Note: the PDK is modified. The flow below ran on IHP SG13G2 with a modified .lib file, in which the cells' delays, pin capacitances and power were randomly rescaled. The results are therefore not those of the original IHP SG13G2. The other PDK files (.lef, .gds, wire RC) are unchanged.

<file path="src/rtl/serial_magnitude_comparator_if.sv">
`default_nettype none
// +--------------------------------------------------------------------------+
// | serial_magnitude_comparator_if                                           |
// | Start/done handshake, operands and result flags of the comparator.       |
// | Revision: 1.0                                                            |
// +--------------------------------------------------------------------------+
interface serial_magnitude_comparator_if #(
   parameter int WIDTH = 8
);
   logic             start;
   logic [WIDTH-1:0] a;
   logic [WIDTH-1:0] b;
   logic             busy;
   logic             done;
   logic             gt;
   logic             eq;
   logic             lt;

   modport master (
      output start, a, b,
      input  busy, done, gt, eq, lt
   );

   modport slave (
      input  start, a, b,
      output busy, done, gt, eq, lt
   );
endinterface
`default_nettype wire

</file>
<file path="src/rtl/serial_magnitude_comparator.sv">
`default_nettype none
// +--------------------------------------------------------------------------+
// | serial_magnitude_comparator                                              |
// | MSB-chunk-first sequential compare with early exit; build macro          |
// | SIGNED_CMP_EN treats operands as two's complement.                       |
// | Revision: 1.0                                                            |
// +--------------------------------------------------------------------------+
module serial_magnitude_comparator #(
   parameter int WIDTH = 8,
   parameter int CHUNK = 2
) (
   input  logic                         clk,
   input  logic                         rst_n,
   serial_magnitude_comparator_if.slave cmp
);
   localparam int c_NCHUNK = WIDTH / CHUNK;
   localparam int c_IDX_W  = (c_NCHUNK > 1) ? $clog2(c_NCHUNK) : 1;
   localparam logic [c_IDX_W-1:0] c_LAST = c_IDX_W'(c_NCHUNK - 1);

   localparam logic [0:0] c_ST_IDLE = 1'b0;
   localparam logic [0:0] c_ST_RUN  = 1'b1;

   logic [0:0]         r_state;
   logic [0:0]         w_state_nxt;
   logic [WIDTH-1:0]   r_sh_a;
   logic [WIDTH-1:0]   r_sh_b;
   logic [c_IDX_W-1:0] r_idx;
   logic               r_done;
   logic               r_gt;
   logic               r_eq;
   logic               r_lt;

   logic [CHUNK-1:0]   w_ca;
   logic [CHUNK-1:0]   w_cb;
   logic               w_chunk_gt;
   logic               w_chunk_lt;
   logic               w_last;
   logic               w_accept;

   assign w_ca     = r_sh_a[WIDTH-1 -: CHUNK];
   assign w_cb     = r_sh_b[WIDTH-1 -: CHUNK];
   assign w_last   = (r_idx == c_LAST);
   assign w_accept = (r_state == c_ST_IDLE) && cmp.start;

   // The sign bit only ever lives in chunk 0, so only that chunk is signed.
   always_comb begin
      w_chunk_gt = 1'b0;
      w_chunk_lt = 1'b0;
`ifdef SIGNED_CMP_EN
      if (r_idx == '0) begin
         w_chunk_gt = $signed(w_ca) > $signed(w_cb);
         w_chunk_lt = $signed(w_ca) < $signed(w_cb);
      end else begin
         w_chunk_gt = w_ca > w_cb;
         w_chunk_lt = w_ca < w_cb;
      end
`else
      w_chunk_gt = w_ca > w_cb;
      w_chunk_lt = w_ca < w_cb;
`endif
   end

   always_ff @(posedge clk or negedge rst_n) begin
      if (!rst_n) begin
         r_state <= c_ST_IDLE;
      end else begin
         r_state <= w_state_nxt;
      end
   end

   always_comb begin
      w_state_nxt = r_state;
      case (r_state)
         c_ST_IDLE: if (cmp.start) w_state_nxt = c_ST_RUN;
         c_ST_RUN:  if (w_chunk_gt || w_chunk_lt || w_last) w_state_nxt = c_ST_IDLE;
         default:   w_state_nxt = c_ST_IDLE;
      endcase
   end

   always_ff @(posedge clk or negedge rst_n) begin
      if (!rst_n) begin
         r_sh_a <= '0;
         r_sh_b <= '0;
         r_idx  <= '0;
         r_done <= 1'b0;
         r_gt   <= 1'b0;
         r_eq   <= 1'b0;
         r_lt   <= 1'b0;
      end else begin
         r_done <= 1'b0;
         if (w_accept) begin
            r_sh_a <= cmp.a;
            r_sh_b <= cmp.b;
            r_idx  <= '0;
            r_gt   <= 1'b0;
            r_eq   <= 1'b0;
            r_lt   <= 1'b0;
         end else if (r_state == c_ST_RUN) begin
            if (w_chunk_gt || w_chunk_lt) begin
               r_gt   <= w_chunk_gt;
               r_lt   <= w_chunk_lt;
               r_done <= 1'b1;
            end else if (w_last) begin
               r_eq   <= 1'b1;
               r_done <= 1'b1;
            end else begin
               r_sh_a <= r_sh_a << CHUNK;
               r_sh_b <= r_sh_b << CHUNK;
               r_idx  <= r_idx + c_IDX_W'(1);
            end
         end
      end
   end

   always_comb begin
      cmp.busy = (r_state == c_ST_RUN);
      cmp.done = r_done;
      cmp.gt   = r_gt;
      cmp.eq   = r_eq;
      cmp.lt   = r_lt;
   end
endmodule
`default_nettype wire

</file>
<file path="src/flat_wrapper.sv">
// flat-port wrapper written by rule: the top's interface ports become plain ports
module serial_magnitude_comparator_flat 
#(
   parameter int WIDTH = 8,
   parameter int CHUNK = 2
)
  (clk, rst_n, cmp_start, cmp_a, cmp_b, cmp_busy, cmp_done, cmp_gt, cmp_eq, cmp_lt);
  serial_magnitude_comparator_if #(.WIDTH(WIDTH)) cmp_i ();
  input  logic clk;
  input  logic rst_n;
  input wire logic [$bits(cmp_i.start)-1:0] cmp_start;
  input wire logic [$bits(cmp_i.a)-1:0] cmp_a;
  input wire logic [$bits(cmp_i.b)-1:0] cmp_b;
  output wire logic [$bits(cmp_i.busy)-1:0] cmp_busy;
  output wire logic [$bits(cmp_i.done)-1:0] cmp_done;
  output wire logic [$bits(cmp_i.gt)-1:0] cmp_gt;
  output wire logic [$bits(cmp_i.eq)-1:0] cmp_eq;
  output wire logic [$bits(cmp_i.lt)-1:0] cmp_lt;
  assign cmp_i.start = cmp_start;
  assign cmp_i.a = cmp_a;
  assign cmp_i.b = cmp_b;
  assign cmp_busy = cmp_i.busy;
  assign cmp_done = cmp_i.done;
  assign cmp_gt = cmp_i.gt;
  assign cmp_eq = cmp_i.eq;
  assign cmp_lt = cmp_i.lt;
  serial_magnitude_comparator #(.WIDTH(WIDTH), .CHUNK(CHUNK)) u_core (.clk(clk), .rst_n(rst_n), .cmp(cmp_i));
endmodule
</file>
<file path="config.mk">
export PLATFORM = ihp-sg13g2
export DESIGN_NAME = serial_magnitude_comparator_flat
export DESIGN_NICKNAME = d
export VERILOG_FILES = /design/src/rtl/serial_magnitude_comparator_if.sv /design/src/rtl/serial_magnitude_comparator.sv /design/src/flat_wrapper.sv
export SDC_FILE = /design/constraint.sdc
export NUM_CORES = 1
export LEC_CHECK = 0
export ABC_AREA = 1
export ABC_CLOCK_PERIOD_IN_PS = 1500
export BUFFER_PORTS_ARGS = -buffer_cell sg13g2_buf_2
export CAP_MARGIN = 40
export CORE_MARGIN = 25
export CORE_UTILIZATION = 55
export DETAILED_ROUTE_END_ITERATION = 12
export LIB_FILES = /design/modified/sg13g2_stdcell_typ_1p20V_25C.lib
export PLACE_DENSITY_LB_ADDON = 0.2
export RECOVER_POWER = 100
export SLEW_MARGIN = 20
export SYNTH_ARGS = -nofsm -noshare
export SYNTH_HDL_FRONTEND = slang
export SYNTH_SLANG_ARGS = --single-unit
export TNS_END_PERCENT = 30
</file>
<file path="constraint.sdc">
create_clock -name clk -period 1.5 [get_ports clk]
set_input_delay 0.3 -clock clk [delete_from_list [all_inputs] [get_ports clk]]
set_output_delay 0.3 -clock clk [all_outputs]
set_load 0.05 [all_outputs]
</file>
<file path="ihp-sg13g2_excerpts/config.mk">
# Excerpt of ihp-sg13g2/config.mk
# The design's config.mk overrides what is set with ?=.
export DONT_USE_CELLS += \
sg13g2_lgcp_1 \
sg13g2_sighold \
sg13g2_slgcp_1 \
sg13g2_dfrbp_2
export MIN_ROUTING_LAYER    ?= Metal2
export MAX_ROUTING_LAYER    ?= Metal5
</file>
<file path="ihp-sg13g2_excerpts/tech.lef">
# Excerpt of ihp-sg13g2/lef/sg13g2_tech.lef
LAYER Metal2
  TYPE ROUTING ;
  DIRECTION VERTICAL ;
  PITCH 0.48 ;
  WIDTH 0.20 ;
END Metal2
LAYER Metal3
  TYPE ROUTING ;
  DIRECTION HORIZONTAL ;
  PITCH 0.42 ;
  WIDTH 0.20 ;
END Metal3
LAYER Metal4
  TYPE ROUTING ;
  DIRECTION VERTICAL ;
  PITCH 0.48 ;
  WIDTH 0.20 ;
END Metal4
LAYER Metal5
  TYPE ROUTING ;
  DIRECTION HORIZONTAL ;
  PITCH 0.42 ;
  WIDTH 0.20 ;
END Metal5
# Excerpt of ihp-sg13g2/lef/sg13g2_stdcell.lef
SITE CoreSite
  CLASS CORE ;
  SIZE 0.48 BY 3.78 ;
END CoreSite
</file>
<file path="ihp-sg13g2_excerpts/setRC.tcl">
# Excerpt of ihp-sg13g2/setRC.tcl
# Resistance in kohm and capacitance in pF, per um of wire. Final timing uses extracted values instead.
set_layer_rc -layer Metal2 -resistance 2.53519E-03 -capacitance 1.69121E-04
set_layer_rc -layer Metal3 -resistance 1.54329E-03 -capacitance 1.82832E-04
set_layer_rc -layer Metal4 -resistance 6.31424E-04 -capacitance 1.66454E-04
set_layer_rc -layer Metal5 -resistance 6.84051E-04 -capacitance 8.57431E-05
set_wire_rc -signal -resistance 2.07259E-03 -capacitance 1.73072E-04
set_wire_rc -clock -resistance 2.48603E-03 -capacitance 1.44812E-04
</file>
<file path="ihp-sg13g2_excerpts/modified/cells.lib">
/* Modified .lib (not the original IHP SG13G2 values) */
/* Excerpt of the modified library that the flow read. Cells: for some kinds of gate, the type with
   the most total area after synthesis of the first run. It also covers part of the worst setup path
   after synthesis of the first run. Some of that path's arcs have their delay table, with only the
   index points near the path's slews and loads. The other tables are samples, cut to their first
   index points. Everything else is left out. */
/* /design/modified/sg13g2_stdcell_typ_1p20V_25C.lib (modified) */
library (sg13g2_stdcell_typ_1p20V_25C) {
  delay_model : table_lookup;
  capacitive_load_unit (1,pf);
  leakage_power_unit : "1pW";
  time_unit : "1ns";
  voltage_unit : "1V";
  nom_voltage : 1.2;
  power_lut_template (POWER_7x7ds1) {
    variable_1 : input_transition_time;
    variable_2 : total_output_net_capacitance;
  }
  lu_table_template (TIMING_DELAY_7x7ds1) {
    variable_1 : input_net_transition;
    variable_2 : total_output_net_capacitance;
  }
  power_lut_template (passive_POWER_7x1ds1) {
    variable_1 : input_transition_time;
  }
  cell (sg13g2_buf_16) {
    area : 45.36;
    cell_leakage_power : 928.211;
    pin (X) {
      direction : "output";
      function : "A";
      internal_power () {
        related_pin : "A";
        rise_power (POWER_7x7ds1) {
          index_1 ("0.0186, 0.0966");
          index_2 ("0.001, 0.3744");
          values ( \
            "0.0747124, 0.0831425", \
            "0.0735376, 0.0793888" \
          );
        }
      }
    }
    pin (A) {
      direction : "input";
      capacitance : 0.0202894;
    }
  }
  cell (sg13g2_buf_4) {
    area : 14.5152;
    pin (X) {
      direction : "output";
      function : "A";
      timing () {
        related_pin : "A";
        timing_sense : positive_unate;
        timing_type : combinational;
        cell_rise (TIMING_DELAY_7x7ds1) {
          index_1 ("0.0186, 0.0966");
          index_2 ("0.001, 0.0936, 0.156");
          values ( \
            "0.0729886, 0.150866, 0.196209", \
            "0.115939, 0.195035, 0.240141" \
          );
        }
      }
    }
    pin (A) {
      direction : "input";
      capacitance : 0.00440556;
    }
  }
  cell (sg13g2_dfrbpq_1) {
    area : 48.9888;
    cell_leakage_power : 398.202;
    pin (Q) {
      direction : "output";
      function : "IQ";
      timing () {
        related_pin : "CLK";
        timing_sense : non_unate;
        timing_type : rising_edge;
        cell_rise (TIMING_DELAY_7x7ds1) {
          index_1 ("0.0186, 0.0966");
          index_2 ("0.039, 0.0648, 0.108");
          values ( \
            "0.230439, 0.292966, 0.396967", \
            "0.263727, 0.325942, 0.430012" \
          );
        }
      }
    }
    pin (CLK) {
      direction : "input";
      capacitance : 0.00301895;
      internal_power () {
        rise_power (passive_POWER_7x1ds1) {
          index_1 ("0.0186, 0.0966, 0.174");
          values ( \
            "0.0170121, 0.0164172, 0.0164578" \
          );
        }
      }
    }
    pin (D) {
      direction : "input";
      capacitance : 0.00154739;
    }
    pin (RESET_B) {
      direction : "input";
      capacitance : 0.00554446;
    }
    ff (IQ,IQN) {
      clear : "RESET_B'";
      clocked_on : "CLK";
      next_state : "D";
    }
  }
  cell (sg13g2_inv_1) {
    area : 5.4432;
    cell_leakage_power : 28.9815;
    pin (Y) {
      direction : "output";
      function : "!(A)";
    }
    pin (A) {
      direction : "input";
      capacitance : 0.00309685;
    }
  }
  cell (sg13g2_inv_2) {
    area : 7.2576;
    pin (Y) {
      direction : "output";
      function : "!(A)";
      timing () {
        related_pin : "A";
        timing_sense : negative_unate;
        timing_type : combinational;
        cell_rise (TIMING_DELAY_7x7ds1) {
          index_1 ("0.0966, 0.174");
          index_2 ("0.001, 0.0468, 0.078");
          values ( \
            "0.0380398, 0.143189, 0.194018", \
            "0.0466989, 0.180919, 0.237847" \
          );
        }
      }
    }
    pin (A) {
      direction : "input";
      capacitance : 0.00612887;
    }
  }
  cell (sg13g2_nand2_1) {
    area : 7.2576;
    cell_leakage_power : 37.373;
    pin (Y) {
      direction : "output";
      function : "!(A*B)";
      timing () {
        related_pin : "A";
        timing_sense : negative_unate;
        timing_type : combinational;
        cell_rise (TIMING_DELAY_7x7ds1) {
          index_1 ("0.0186, 0.0966");
          index_2 ("0.001, 0.0234");
          values ( \
            "0.0170385, 0.0651452", \
            "0.0327792, 0.0971347" \
          );
        }
      }
      internal_power () {
        related_pin : "B";
        rise_power (POWER_7x7ds1) {
          index_1 ("0.0186, 0.0966");
          index_2 ("0.001, 0.0234");
          values ( \
            "0.00333758, 0.00359002", \
            "0.00307656, 0.0033571" \
          );
        }
      }
    }
    pin (A) {
      direction : "input";
      capacitance : 0.0031168;
    }
    pin (B) {
      direction : "input";
      capacitance : 0.00321637;
    }
  }
  cell (sg13g2_nor2_2) {
    area : 10.8864;
    cell_leakage_power : 109.468;
    pin (Y) {
      direction : "output";
      function : "!(A+B)";
      timing () {
        related_pin : "A";
        timing_sense : negative_unate;
        timing_type : combinational;
        cell_fall (TIMING_DELAY_7x7ds1) {
          index_1 ("0.0966, 0.174, 0.3294, 0.6408");
          index_2 ("0.001, 0.0234, 0.039, 0.0648");
          values ( \
            "0.0493788, 0.0928857, 0.114827, 0.147083", \
            "0.0637198, 0.120986, 0.148554, 0.186819", \
            "0.0829661, 0.162143, 0.198703, 0.248627", \
            "0.108839, 0.220695, 0.272353, 0.339924" \
          );
        }
      }
    }
    pin (A) {
      direction : "input";
      capacitance : 0.00603545;
    }
    pin (B) {
      direction : "input";
      capacitance : 0.00582849;
    }
  }
  cell (sg13g2_o21ai_1) {
    area : 9.072;
    cell_leakage_power : 70.9184;
    pin (Y) {
      direction : "output";
      function : "!((A1+A2)*B1)";
      timing () {
        related_pin : "A1";
        timing_sense : negative_unate;
        timing_type : combinational;
        cell_rise (TIMING_DELAY_7x7ds1) {
          index_1 ("0.0186, 0.0966");
          index_2 ("0.001, 0.0234");
          values ( \
            "0.0768677, 0.257171", \
            "0.109651, 0.294437" \
          );
        }
      }
    }
    pin (A1) {
      direction : "input";
      capacitance : 0.00340527;
    }
    pin (A2) {
      direction : "input";
      capacitance : 0.00337401;
    }
    pin (B1) {
      direction : "input";
      capacitance : 0.00324173;
    }
  }
}
</file>
(results with the modified .lib)
* Word-level counts from Yosys, hierarchy flattened *
Cells that the tools add are included.

storage, ports and cells
  output and inout bits = 5
  RAM bits = 0
  input port bits = 19
  ROM bits = 0
  flip-flop bits (word level) = 23
  bits in latches = 0
  word-level logic and storage cells = 53
  memories = 0

cells by class
  $add $sub $neg = 1
  muxes and demuxes = 29
  shifts and indexed selects = 0
  reductions and logical operators = 9
  multiply operators = 0
  div/mod/pow operators = 0
  $lt $le $gt $ge = 2
  equal/unequal tests = 3
  bitwise logic cells = 1

operators by type and width
  kind                                                    number
  two-way mux 8 bit                                       8
  two-way mux 1 bit                                       16
  two-way mux 2 bit                                       4
  AND reduction 3 bit                                     2
  nonzero test 2 bit                                      3
  adder 2 x 1 -> 2 bit (second input constant)            1
  equality test 2 bit (second input constant)             1
  > comparator 2 bit                                      1
  logical OR 1 bit                                        2
  < comparator 2 bit                                      1
  inequality test 2 x 1 -> 1 bit (second input constant)  1
  inequality test 2 bit (second input constant)           1
  case mux 1 bit (2 select lines)                         1
  AND reduction 2 bit                                     1
  logical AND 1 bit                                       1
  NOT 1 bit                                               1

* Longest topological paths before layout *
Gate-level depths: netlist of the first run.

  word-level depth = 5
  gate-level depth with buffers = 11

* Worst setup path after synthesis of the first run *
Ideal clock, no wire load.

  path kind = flip-flop to flip-flop
  from = reg u_core.r_state (netlist: u_core.cmp.busy)
  to = reg u_core.r_sh_a[7]
  period minus slack after synthesis = 0.981 ns
  data required time = 1.399 ns
  setup time = 0.101 ns
  arrival time = 0.880 ns
  path buffers = 1
  stages on the path, launching flop included = 8
  slack = 0.519 ns
  path through = dfrbpq_1 -> nor2_2 -> inv_2 -> buf_4 -> nand2_1 -> nand2_1 -> nand4_1 -> nand2_2

between the ends
  word-level cells in the longest chain between the ends = 4
  elaborated cells on any way between the ends = 7
  those cells by class = eq/ne: 2; mux: 1; bitwise: 1; reduce/logical: 3

ends and longest elaborated chain
  item                                                            RTL line                            source
  start, declared                                                 serial_magnitude_comparator.sv:23   logic [0:0] r_state;
  start signal, assigned                                          serial_magnitude_comparator.sv:65   r_state <= c_ST_IDLE;
  start signal, assigned                                          serial_magnitude_comparator.sv:67   r_state <= w_state_nxt;
  NOT 1 bit                                                       serial_magnitude_comparator.sv:43   assign w_accept = (r_state == c_ST_IDLE) && cmp.start;
  logical AND 1 bit                                               serial_magnitude_comparator.sv:43
  inequality test 2 bit (no source line) (tied with other cells)  -
  AND reduction 3 bit (no source line)                            -
  end signal, assigned                                            serial_magnitude_comparator.sv:92   r_sh_a <= cmp.a;
  end signal, assigned                                            serial_magnitude_comparator.sv:107  r_sh_a <= r_sh_a << CHUNK;
  end, declared                                                   serial_magnitude_comparator.sv:25   logic [WIDTH-1:0] r_sh_a;

Several ways; a longest one is shown, not always the timed one.
A chain may end at the register's enable or synchronous reset.

* Worst setup path after layout of the first run *
  from = reg u_core.r_state (netlist: u_core.cmp.busy)
  to = reg u_core.r_sh_b[2]

between the ends
  word-level cells in the longest chain between the ends = 4
  elaborated cells on any way between the ends = 7
  those cells by class = eq/ne: 2; mux: 1; bitwise: 1; reduce/logical: 3

ends and longest elaborated chain
  item                                                            RTL line                            source
  NOT 1 bit                                                       serial_magnitude_comparator.sv:43
  logical AND 1 bit                                               serial_magnitude_comparator.sv:43
  inequality test 2 bit (no source line) (tied with other cells)  -
  AND reduction 3 bit (no source line)                            -
  end signal, assigned                                            serial_magnitude_comparator.sv:93   r_sh_b <= cmp.b;
  end signal, assigned                                            serial_magnitude_comparator.sv:108  r_sh_b <= r_sh_b << CHUNK;
  end, declared                                                   serial_magnitude_comparator.sv:26   logic [WIDTH-1:0] r_sh_b;

Several ways; a longest one is shown, not always the timed one.

* The excerpt's cells in the synthesized netlist of the first run *
cells by type
  cell type                     number  area of all instances (um2)
  dfrbpq_1                      23      1126.7
  nand2_1                       65      471.7
  buf_16                        1       45.4
  inv_1                         6       32.7
  inv_2                         3       21.8
  buf_4                         1       14.5
  nor2_2                        1       10.9
  o21ai_1                       1       9.1
  types not in the excerpt (8)  51      542.5
  all cells                     152     2275.3

* Worst setup path after synthesis of the first run, arc by arc *
Ideal clock, no wire load.

launch
  path kind = flip-flop to flip-flop
  launch clock arrival = 0.0000 ns

arcs
  cell type  arc       transitions   input slew (ns)  output load (pF)  cell delay (ns)
  dfrbpq_1   CLK to Q  rise to rise  0.0000           0.0788            0.3188
  nor2_2     A to Y    rise to fall  0.2829           0.0275            0.1588
  inv_2      A to Y    fall to rise  0.1102           0.0204            0.0863
  buf_4      A to X    rise to rise  0.0714           0.0320            0.1284
  nand2_1    A to Y    rise to fall  0.0518           0.0031            0.0370
  nand2_1    A to Y    fall to rise  0.0273           0.0034            0.0241
  nand4_1    D to Y    rise to fall  0.0222           0.0059            0.0924
  nand2_2    B to Y    fall to rise  0.0834           0.0015            0.0342

end of the path
  arrival time = 0.8799 ns
  data required time = 1.3987 ns
  slack = 0.5189 ns

(results with the modified .lib)
==> results.toml, run 1 <==
[status]
status = "finished clean"

[routing]
drt-total-wl_mm = 3.87
remaining_drc_errors = 0
drtIter0Drc = 35
post_drt_wl_per_cell_um = 20.6
drt-pass1-iter-count = 4
post_drt_via_cell_ratio = 5.49
ant_nets = 0
num_vias = 1033

[pwr]
combPwrFrac_pct = 32.5
p_switching_mw = 0.808
leakagePower_nw = 49.4
power.share.sequential_pct = 61.1
clkPwrFrac_pct = 6.5
peakVddDrop_uv = 10500
p_per_area_mw_per_mm2 = 1310
p_int_mw = 2.43
switching_share_pct = 25.0

[timing]
drv_fanout = 0
period_needed_ps = 1190
skew_ps = 5.82
hold_violations = 0
period_share_pct = 79.5
tns_ps = 0
tightest_slew_ps = 337
slew_viol_final = 0
finalSetupViolations = 0
setup_slack_ps = 308
rsz0062_at_grt = "false"
max_slew_margin_pct = 86.6
fmax_ghz = 0.839

[critical_path]
cp-endpoint = "u_core.r_sh_b[2]"
worstReg2RegEnd = "u_core.r_sh_b[2]"
worst_setup_path_start_kind = "register"
reg2reg_from = "u_core.cmp.busy"
r2r_slack_ps = 310
crit_fanout = 8
cp_data_arrival_time_ps = 1310
end_kind = "register"
crit_start = "u_core.cmp.busy"
critPathKind = "reg -> reg"
cp.required_ps = 1620
worstRegToRegCells = 7

[clock_network]
clockBufferDepth = 2
ctsHoldBuffers = 0
root_buffer = "buf_2"
post_cts_resized = 0
cts_tree = "done"
cts.clk_slew.worst_paths_ps = 70
insertion_delay_ps = 210
htreeDepth = 2
numCtsBuffers = 5
cts_setup_buffers = 0
cts_num_sinks = 23

[job]
cap_violations = 0

[floorplanning]
start_util_pct = 58.9
num_io_pins = 24
rows = 16
taps = 0
fp.dieArea_mm2 = 0.0131
die_h_um = 114
die_x_um = 114
core-area_mm2 = 0.00386

[placement]
port_buffers = 23
post-dp-hpwl_mm = 3.12
place_ws_ps = 300
gp_congestion = 0.469
placed_area_mm2 = 0.00247

[finish]
nets = 208
antenna_cells = 0
layout-drive-gt1-share_pct = 20.7
layout_commonest_cell = "nand2_1"
mostFrequentLayoutCells = "nand2_1 (73), buf_2 (23), dfrbpq_1 (23)"
syn_to_final_growth_pct = 8.85
stdcell_area_mm2 = 0.00248
nFillCells = 224

[logic_synthesis]
postSynthAreaPerCell_um2 = 15.0
syn-num-nets = 171
synthesis.area_mm2 = 0.00228
synth.area.top_cells = "dfrbpq_1 (50%), nand2_1 (21%), nand2_2 (10%)"
yosys.area.top_type_share_pct = 49.5
ys_seq_area_share_pct = 49.5
synth.ff_latch_count = 23
synth_cells = 152
synth_warnings = 1
synth_flop_cell = "dfrbpq_1"
ys_types = 16
yosysTopAreaCell = "dfrbpq_1"

[global_routing]
grt_usage_pct = 4.67
grt-ovfl-total = 0
grt_start_max_net_pins = 9
first_global_vias = 1064
antenna_found_initial = 0
grt_pass1_wl_mm = 6.52

[worst_hold_path]
min_path_cells = 3
worstHoldPathType = "in -> reg"
-- sequential cells by signal, indices dropped and copies added, names as in the netlist --
name	cells
u_core.cmp.lt	1
u_core.r_idx	2
u_core.r_sh_b	8
u_core.cmp.done	1
u_core.r_sh_a	8
u_core.cmp.busy	1
u_core.cmp.eq	1
u_core.cmp.gt	1
-- worst min path at each step --
stage | from | endpoint | slack [ps]
global placement | u_core.r_sh_b[2] | u_core.r_sh_b[2] | 230
finish | cmp_b[1] | u_core.r_sh_b[1] | 230
floorplan | u_core.r_sh_b[0] | u_core.r_sh_b[0] | 220
detailed placement | u_core.r_sh_b[1] | u_core.r_sh_b[1] | 230
global route | cmp_b[1] | u_core.r_sh_b[1] | 200
CTS | cmp_b[1] | u_core.r_sh_b[1] | 210
-- per-stage QoR --
stage	total power, mW	util, %	hold WS, ps	cells
finish	3.24	64.1	227	188
global route	3.41	64.1	195	188
CTS	3.33	65.3	211	188
detailed placement	3.13	63.9	232	182
global placement	3.09	63.9	230	182
floorplan	3.02	-	221	152
-- synthesized netlist by cell type (2+ instances only) --
cell type / instances
nand2_1: 65
dfrbpq_1: 23
nand2_2: 21
nand4_1: 14
inv_1: 6
nand3_1: 5
nand2b_1: 4
buf_2: 3
inv_2: 3
buf_1: 2
-- metal layers --
| layer | global-route usage, % | vias up | wire length [um] |
|---|---|---|---|
| Metal1 | - | 571 | - |
| Metal2 | 12.1 | 437 | 2060 |
| Metal3 | 7.17 | 25 | 1650 |
| Metal4 | 0 | 0 | 148 |
| Metal5 | 0 | - | 0 |
-- kinds of logic after synthesis --
kind of cell | share of synthesized area [%]
simple gates | 42.2
compound gates | 0.399
flops | 49.5
buf+inv | 7.89
-- worst max-delay path, cell delays in order (launching register included) --
cell,delay [ps]
dfrbpq_1,230
nor2_1,300
buf_1,210
buf_1,150
nand2_1,50
nand2_1,30
nand4_1,90
nand2_1,40
-- power by group through the flow --
stage,Clock (mW),Sequential (mW),Combinational (mW)
2_1_floorplan,0,2.08,0.935
5_1_grt,0.240,2.00,1.17
3_3_place_gp,0,2.01,1.09
4_1_cts,0.219,1.99,1.11
6_report,0.209,1.98,1.05
3_5_place_dp,0,2.02,1.11
-- final cells by class --
class | count | area [um2] | area share [%]
sequential | 23 | 1130 | 45.5
inverter | 9 | 52.6 | 2.12
clock buffer | 6 | 54.4 | 2.20
multi-input combinational | 112 | 936 | 37.8
timing repair buffer | 38 | 307 | 12.4
No activity file was read; power rests on OpenSTA's default activity.
==> run 2, diff against run 1 <==
--- a/config.mk
+++ b/config.mk
@@ -5,13 +5,13 @@
 export SDC_FILE = /design/constraint.sdc
 export NUM_CORES = 1
 export LEC_CHECK = 0
-export ABC_AREA = 1
-export ABC_CLOCK_PERIOD_IN_PS = 1500
+export ABC_AREA = 0
+export ABC_CLOCK_PERIOD_IN_PS = 1150
 export BUFFER_PORTS_ARGS = -buffer_cell sg13g2_buf_2
 export CAP_MARGIN = 40
-export CORE_MARGIN = 25
-export CORE_UTILIZATION = 55
+export CORE_AREA = 25 25 88 91
 export DETAILED_ROUTE_END_ITERATION = 12
+export DIE_AREA = 0 0 113 116
 export LIB_FILES = /design/modified/sg13g2_stdcell_typ_1p20V_25C.lib
 export PLACE_DENSITY_LB_ADDON = 0.2
 export RECOVER_POWER = 100
==> constraint.sdc (replaced) <==
create_clock -name clk -period 1.15 [get_ports clk]
set_input_delay 0.23 -clock clk [delete_from_list [all_inputs] [get_ports clk]]
set_output_delay 0.23 -clock clk [all_outputs]
set_load 0.05 [all_outputs]
(results with the modified .lib)
==> results.toml, run 2 <==
[routing]
metal4WireLength_um = 94
drt-total-wl_mm = 3.71
wl_metal3_mm = 1.59
post_drt_via_cell_ratio = 5.96
remaining_drc_errors = 0
wl_metal2_mm = 2.03
drtIter0Drc = 46
num_vias = 935
drt-pass1-iter-count = 4
ant_nets = 0
post_drt_wl_per_cell_um = 23.7

[floorplanning]
rows = 17
die_h_um = 116
core-area_mm2 = 0.00401
die_x_um = 113
fp.dieArea_mm2 = 0.0131
num_io_pins = 24
taps = 0
start_util_pct = 49.8

[logic_synthesis]
postSynthAreaPerCell_um2 = 16.5
ys_types = 18
synth_cells = 121
synth_top_cells_by_count = "dfrbpq_1 (23), o21ai_1 (16), inv_1 (15), nand2b_1 (15), a22oi_1 (13)"
synth_xor_area_share_pct = 1.45
synthMuxAreaShare_pct = 0
synthesis.area_mm2 = 0.00200
ys_seq_area_share_pct = 56.4
synth.ff_latch_count = 23
synth_compound_area_share_pct = 20.4
synth.area.top_cells = "dfrbpq_1 (56%), o21ai_1 (7.3%), a22oi_1 (7.1%)"
synth-simple-area-share_pct = 15.7
yosysTopAreaCell = "dfrbpq_1"
yosysMostFrequentCell = "dfrbpq_1"
yosys.area.top_type_share_pct = 56.4
syn-num-nets = 140
synth_comb_area_leader = "compound AO/OA/AOI/OAI gates"
synth_warnings = 1
synth_flop_cell = "dfrbpq_1"

[clock_network]
cts.clk_slew.worst_paths_ps = 80
cts_tree = "done"
htreeDepth = 2
numCtsBuffers = 5
cts_num_sinks = 23
root_buffer = "buf_2"
insertion_delay_ps = 220
ctsHoldBuffers = 0
clockBufferDepth = 2

[finish]
layout-drive-gt1-share_pct = 18.5
layout.cells.non_filler = 157
post-route-util_pct = 58.3
nets = 177
antenna_cells = 0
mostFrequentLayoutCells = "buf_2 (26), dfrbpq_1 (23), o21ai_1 (16)"
layout_commonest_cell = "buf_2"
stdcell_area_mm2 = 0.00234
syn_to_final_growth_pct = 17.0
reg_top3 = "u_core.r_sh_a (8), u_core.r_sh_b (8), u_core.r_idx (2)"

[timing]
tns_ps = 0
hold_violations = 0
period_needed_ps = 1030
rsz0062_at_grt = "true"
finalSetupViolations = 0
drv_fanout = 0
max_slew_margin_pct = 90.2
period_share_pct = 89.3
setup_slack_ps = 122
slew_viol_final = 0
fmax_ghz = 0.973
fin_hold_ws_ps = 256
tightest_slew_ps = 245
skew_ps = 8.52

[placement]
post-dp-hpwl_mm = 2.93
dp_cells = 151
gp_congestion = 0.472
port_buffers = 23
place_ws_ps = 87.3
placed_area_mm2 = 0.00229

[pwr]
power_mw = 4.04
power.share.sequential_pct = 63.0
p_per_area_mw_per_mm2 = 1730
p_int_mw = 3.10
switching_share_pct = 23.3
clkPwrFrac_pct = 7.0
peakVddDrop_uv = 8070
p_switching_mw = 0.941
combPwrFrac_pct = 30.1
leakagePower_nw = 61.4

[job]
cap_violations = 0

[worst_hold_path]
worstHoldPathType = "in -> reg"
min_to = "u_core.r_sh_b[1]"
hp-start = "cmp_b[1]"
min_path_cells = 3

[global_routing]
grt_usage_pct = 4.27
grt-ovfl-total = 0
first_global_vias = 955
grt_start_max_net_pins = 9
antenna_found_initial = 0
grt_pass1_wl_mm = 6.05

[critical_path]
worstReg2RegEnd = "u_core.r_sh_a[0]"
worst_setup_path_start_kind = "register"
end_kind = "register"
cp_data_arrival_time_ps = 1140
worstRegToRegCells = 5
critPathKind = "reg -> reg"
reg2reg_from = "u_core.r_sh_a[6]"
crit_fanout = 8
r2r_slack_ps = 120
cp.required_ps = 1260

[status]
status = "finished clean"
[run 2: cell count changes after synthesis, moves of 3 or more]
cell,delta
nand2b_1,+11
o21ai_1,+15
and2_1,+4
a22oi_1,+13
nand2_2,-21
inv_2,-3
a21o_1,+6
nor2_1,+4
nand2_1,-59
inv_1,+9
nand3_1,-4
nand4_1,-14
a21oi_1,+5
[run 2: worst max-delay path by stage]
stage | depth (start not counted) | endpoint | from | slack, ps
2_1_floorplan | 6 | u_core.r_sh_a[4] | u_core.cmp.busy | 20
3_3_place_gp | 7 | u_core.r_sh_b[6] | cmp_start | 110
3_5_place_dp | 5 | u_core.r_sh_b[6] | u_core.r_sh_b[7] | 90
4_1_cts | 5 | u_core.r_sh_b[6] | u_core.r_sh_b[7] | 70
5_1_grt | 5 | u_core.r_sh_a[2] | u_core.r_sh_b[7] | -5
6_report | 5 | u_core.r_sh_a[0] | u_core.r_sh_a[6] | 120
[run 2: timing repair]
item                                    4_1_cts  5_1_grt
endpoints found under the setup margin        0        9
gates resized for setup                       0        1
setup buffers                                 0        0
[run 2: kinds of logic (layout without fill, tap and decap cells)]
logic type	count (synthesis)	count (layout)
xor+xnor	2	2
flops	23	23
simple gates	36	36
buf+inv	20	56
compound gates	40	40
[run 2: routing by layer]
layer | GRT usage [%] | share of wire (%) | up-vias
Metal4 | 0 | 2.5 | 0
Metal5 | 0 | 0 | -
Metal2 | 11.0 | 55 | 419
Metal1 | - | - | 495
Metal3 | 6.52 | 43 | 21
[run 2: area by class of cell]
| cell class | instances | area [um2] |
|---|---|---|
| sequential | 23 | 1130 |
| multi-input combinational | 78 | 751 |
| timing repair buffer | 35 | 323 |
| clock buffer | 6 | 54.4 |
| inverter | 15 | 81.6 |
| fill | 223 | 1670 |
[run 2: worst max-delay path, cell delays in order (launching register included)]
cell	delay (ps)
dfrbpq_1	190
xnor2_1	120
and2_2	160
o21ai_1	140
buf_2	160
a21o_1	150
[run 2: power groups by stage]
stage	Sequential, mW	Combinational (mW)	Clock [mW]
3_3_place_gp	2.56	1.20	0
4_1_cts	2.55	1.23	0.286
3_5_place_dp	2.58	1.22	0
6_report	2.55	1.22	0.282
5_1_grt	2.57	1.34	0.319
2_1_floorplan	2.63	0.826	0
==> run 3, diff against run 2 <==
--- a/config.mk
+++ b/config.mk
@@ -7,7 +7,7 @@
 export LEC_CHECK = 0
 export ABC_AREA = 0
 export ABC_CLOCK_PERIOD_IN_PS = 1150
-export BUFFER_PORTS_ARGS = -buffer_cell sg13g2_buf_2
+export BUFFER_PORTS_ARGS = -buffer_cell sg13g2_buf_4
 export CAP_MARGIN = 40
 export CORE_AREA = 25 25 88 91
 export DETAILED_ROUTE_END_ITERATION = 12
(results with the modified .lib)
==> results.toml, run 3 (same netlist as run 2, synthesis figures left out) <==
[status]
status = "finished clean"

[global_routing]
grt-ovfl-total = 0
first_global_vias = 984
grt_usage_pct = 4.38
antenna_found_initial = 0
grt_start_max_net_pins = 9
grt_pass1_wl_mm = 6.31

[timing]
skew_ps = 9.91
slew_viol_final = 0
period_needed_ps = 1090
max_slew_margin_pct = 89.9
hold_violations = 0
rsz0062_at_grt = "true"
drv_fanout = 0
tightest_slew_ps = 253
finalSetupViolations = 0
fmax_ghz = 0.919
tns_ps = 0
setup_slack_ps = 61.3
period_share_pct = 94.7

[critical_path]
cp_slowest_cell = "dfrbpq_1"
crit_fanout = 8
worstRegToRegCells = 5
crit_path_cell_trace = "xnor2_1, and2_2, o21ai_1, buf_1, a21o_1"
end_kind = "register"
slowest_delay_ps = 200
worst_setup_path_start_kind = "register"
cp.required_ps = 1260
critPathKind = "reg -> reg"
cp_data_arrival_time_ps = 1200

[routing]
drt-pass1-iter-count = 4
wl_metal3_mm = 1.53
num_vias = 920
post_drt_via_cell_ratio = 5.86
wl_metal2_mm = 2.12
drtIter0Drc = 39
post_drt_wl_per_cell_um = 23.4
remaining_drc_errors = 0
metal4WireLength_um = 31
ant_nets = 0
drt-total-wl_mm = 3.68

[finish]
nets = 177
layout-drive-gt1-share_pct = 17.2
reg_top3 = "u_core.r_sh_a (8), u_core.r_sh_b (8), u_core.r_idx (2)"
antenna_cells = 0
syn_to_final_growth_pct = 20.3
mostFrequentLayoutCells = "dfrbpq_1 (23), buf_4 (18), o21ai_1 (16)"
stdcell_area_mm2 = 0.00240
layout_commonest_cell = "dfrbpq_1"
post-route-util_pct = 59.9

[clock_network]
htreeDepth = 2
root_buffer = "buf_2"
cts_tree = "done"
insertion_delay_ps = 210
cts.clk_slew.worst_paths_ps = 80
cts_num_sinks = 23
ctsHoldBuffers = 0
numCtsBuffers = 5
clockBufferDepth = 2

[worst_hold_path]
worstHoldPathType = "in -> reg"
min_path_cells = 4

[placement]
placed_area_mm2 = 0.00238
place_ws_ps = 60.7
gp_congestion = 0.474
post-dp-hpwl_mm = 2.97
port_buffers = 23

[floorplanning]
rows = 17
die_h_um = 116
core-area_mm2 = 0.00401
fp.dieArea_mm2 = 0.0131
taps = 0
start_util_pct = 49.8
die_x_um = 113
num_io_pins = 24

[pwr]
p_per_area_mw_per_mm2 = 1670
leakagePower_nw = 60.2
peakVddDrop_uv = 16700

[job]
cap_violations = 0
[run 3: cell count changes in the layout (fill, tap and decap cells not counted)]
cell and delta:
buf_2 -18, buf_4 +18, buf_1 +2, buf_8 -2
[run 3: path summary, 6_finish.rpt]
kind / startpoint / to / slack [ps]
max: u_core.r_sh_b[7] / u_core.r_sh_a[1] / 60
min: cmp_b[2] / u_core.r_sh_b[2] / 260
max reg2reg: u_core.r_sh_b[7] / u_core.r_sh_a[1] / 60
min reg2reg: u_core.cmp.gt / u_core.cmp.gt / 290
max in group asynchronous: rst_n / u_core.r_sh_b[5] / 540
min in group asynchronous: rst_n / u_core.r_sh_a[0] / 300
[run 3: layout make-up]
cell class / count / area (um2)
Clock buffer: 6 / 54.4
Fill cell: 222 / 1610
Inverter: 15 / 81.6
Multi-Input combinational cell: 78 / 751
Sequential cell: 23 / 1130
Timing Repair Buffer: 35 / 388
[run 3: metal layers]
layer,global-route usage (%),vias to the layer above,part of all wire (%)
Metal3,6.49,8,41
Metal4,0.141,2,0.84
Metal1,-,496,-
Metal5,0,-,0.081
Metal2,11.4,414,58
[run 3: timing repair]
action | in CTS | in global routing
endpoints found under the setup margin | 0 | 10
setup buffers | 0 | 0
gates resized for setup | 0 | 0
[run 3: worst max-delay path, delay by kind of cell (launching register included)]
kind	cells	cell delay (ps)
AOI/OAI and AO/OA	2	320
DFF	1	200
xor gates and xnor gates	1	130
and+or+nand+nor	1	150
buffers and inverters	1	190
[run 3: through the flow]
stage,total power [mW],cells,hold slack (ps)
after CTS,4.06,157,204
final,4.01,157,261
after detailed placement,3.80,151,281
after global placement,3.77,151,275
after global routing,4.22,157,246
after floorplan,3.45,121,269
[run 3: power breakdown]
part	internal, mW	switching [mW]
Combinational	0.591	0.596
Clock	0.106	0.173
Sequential	2.39	0.150
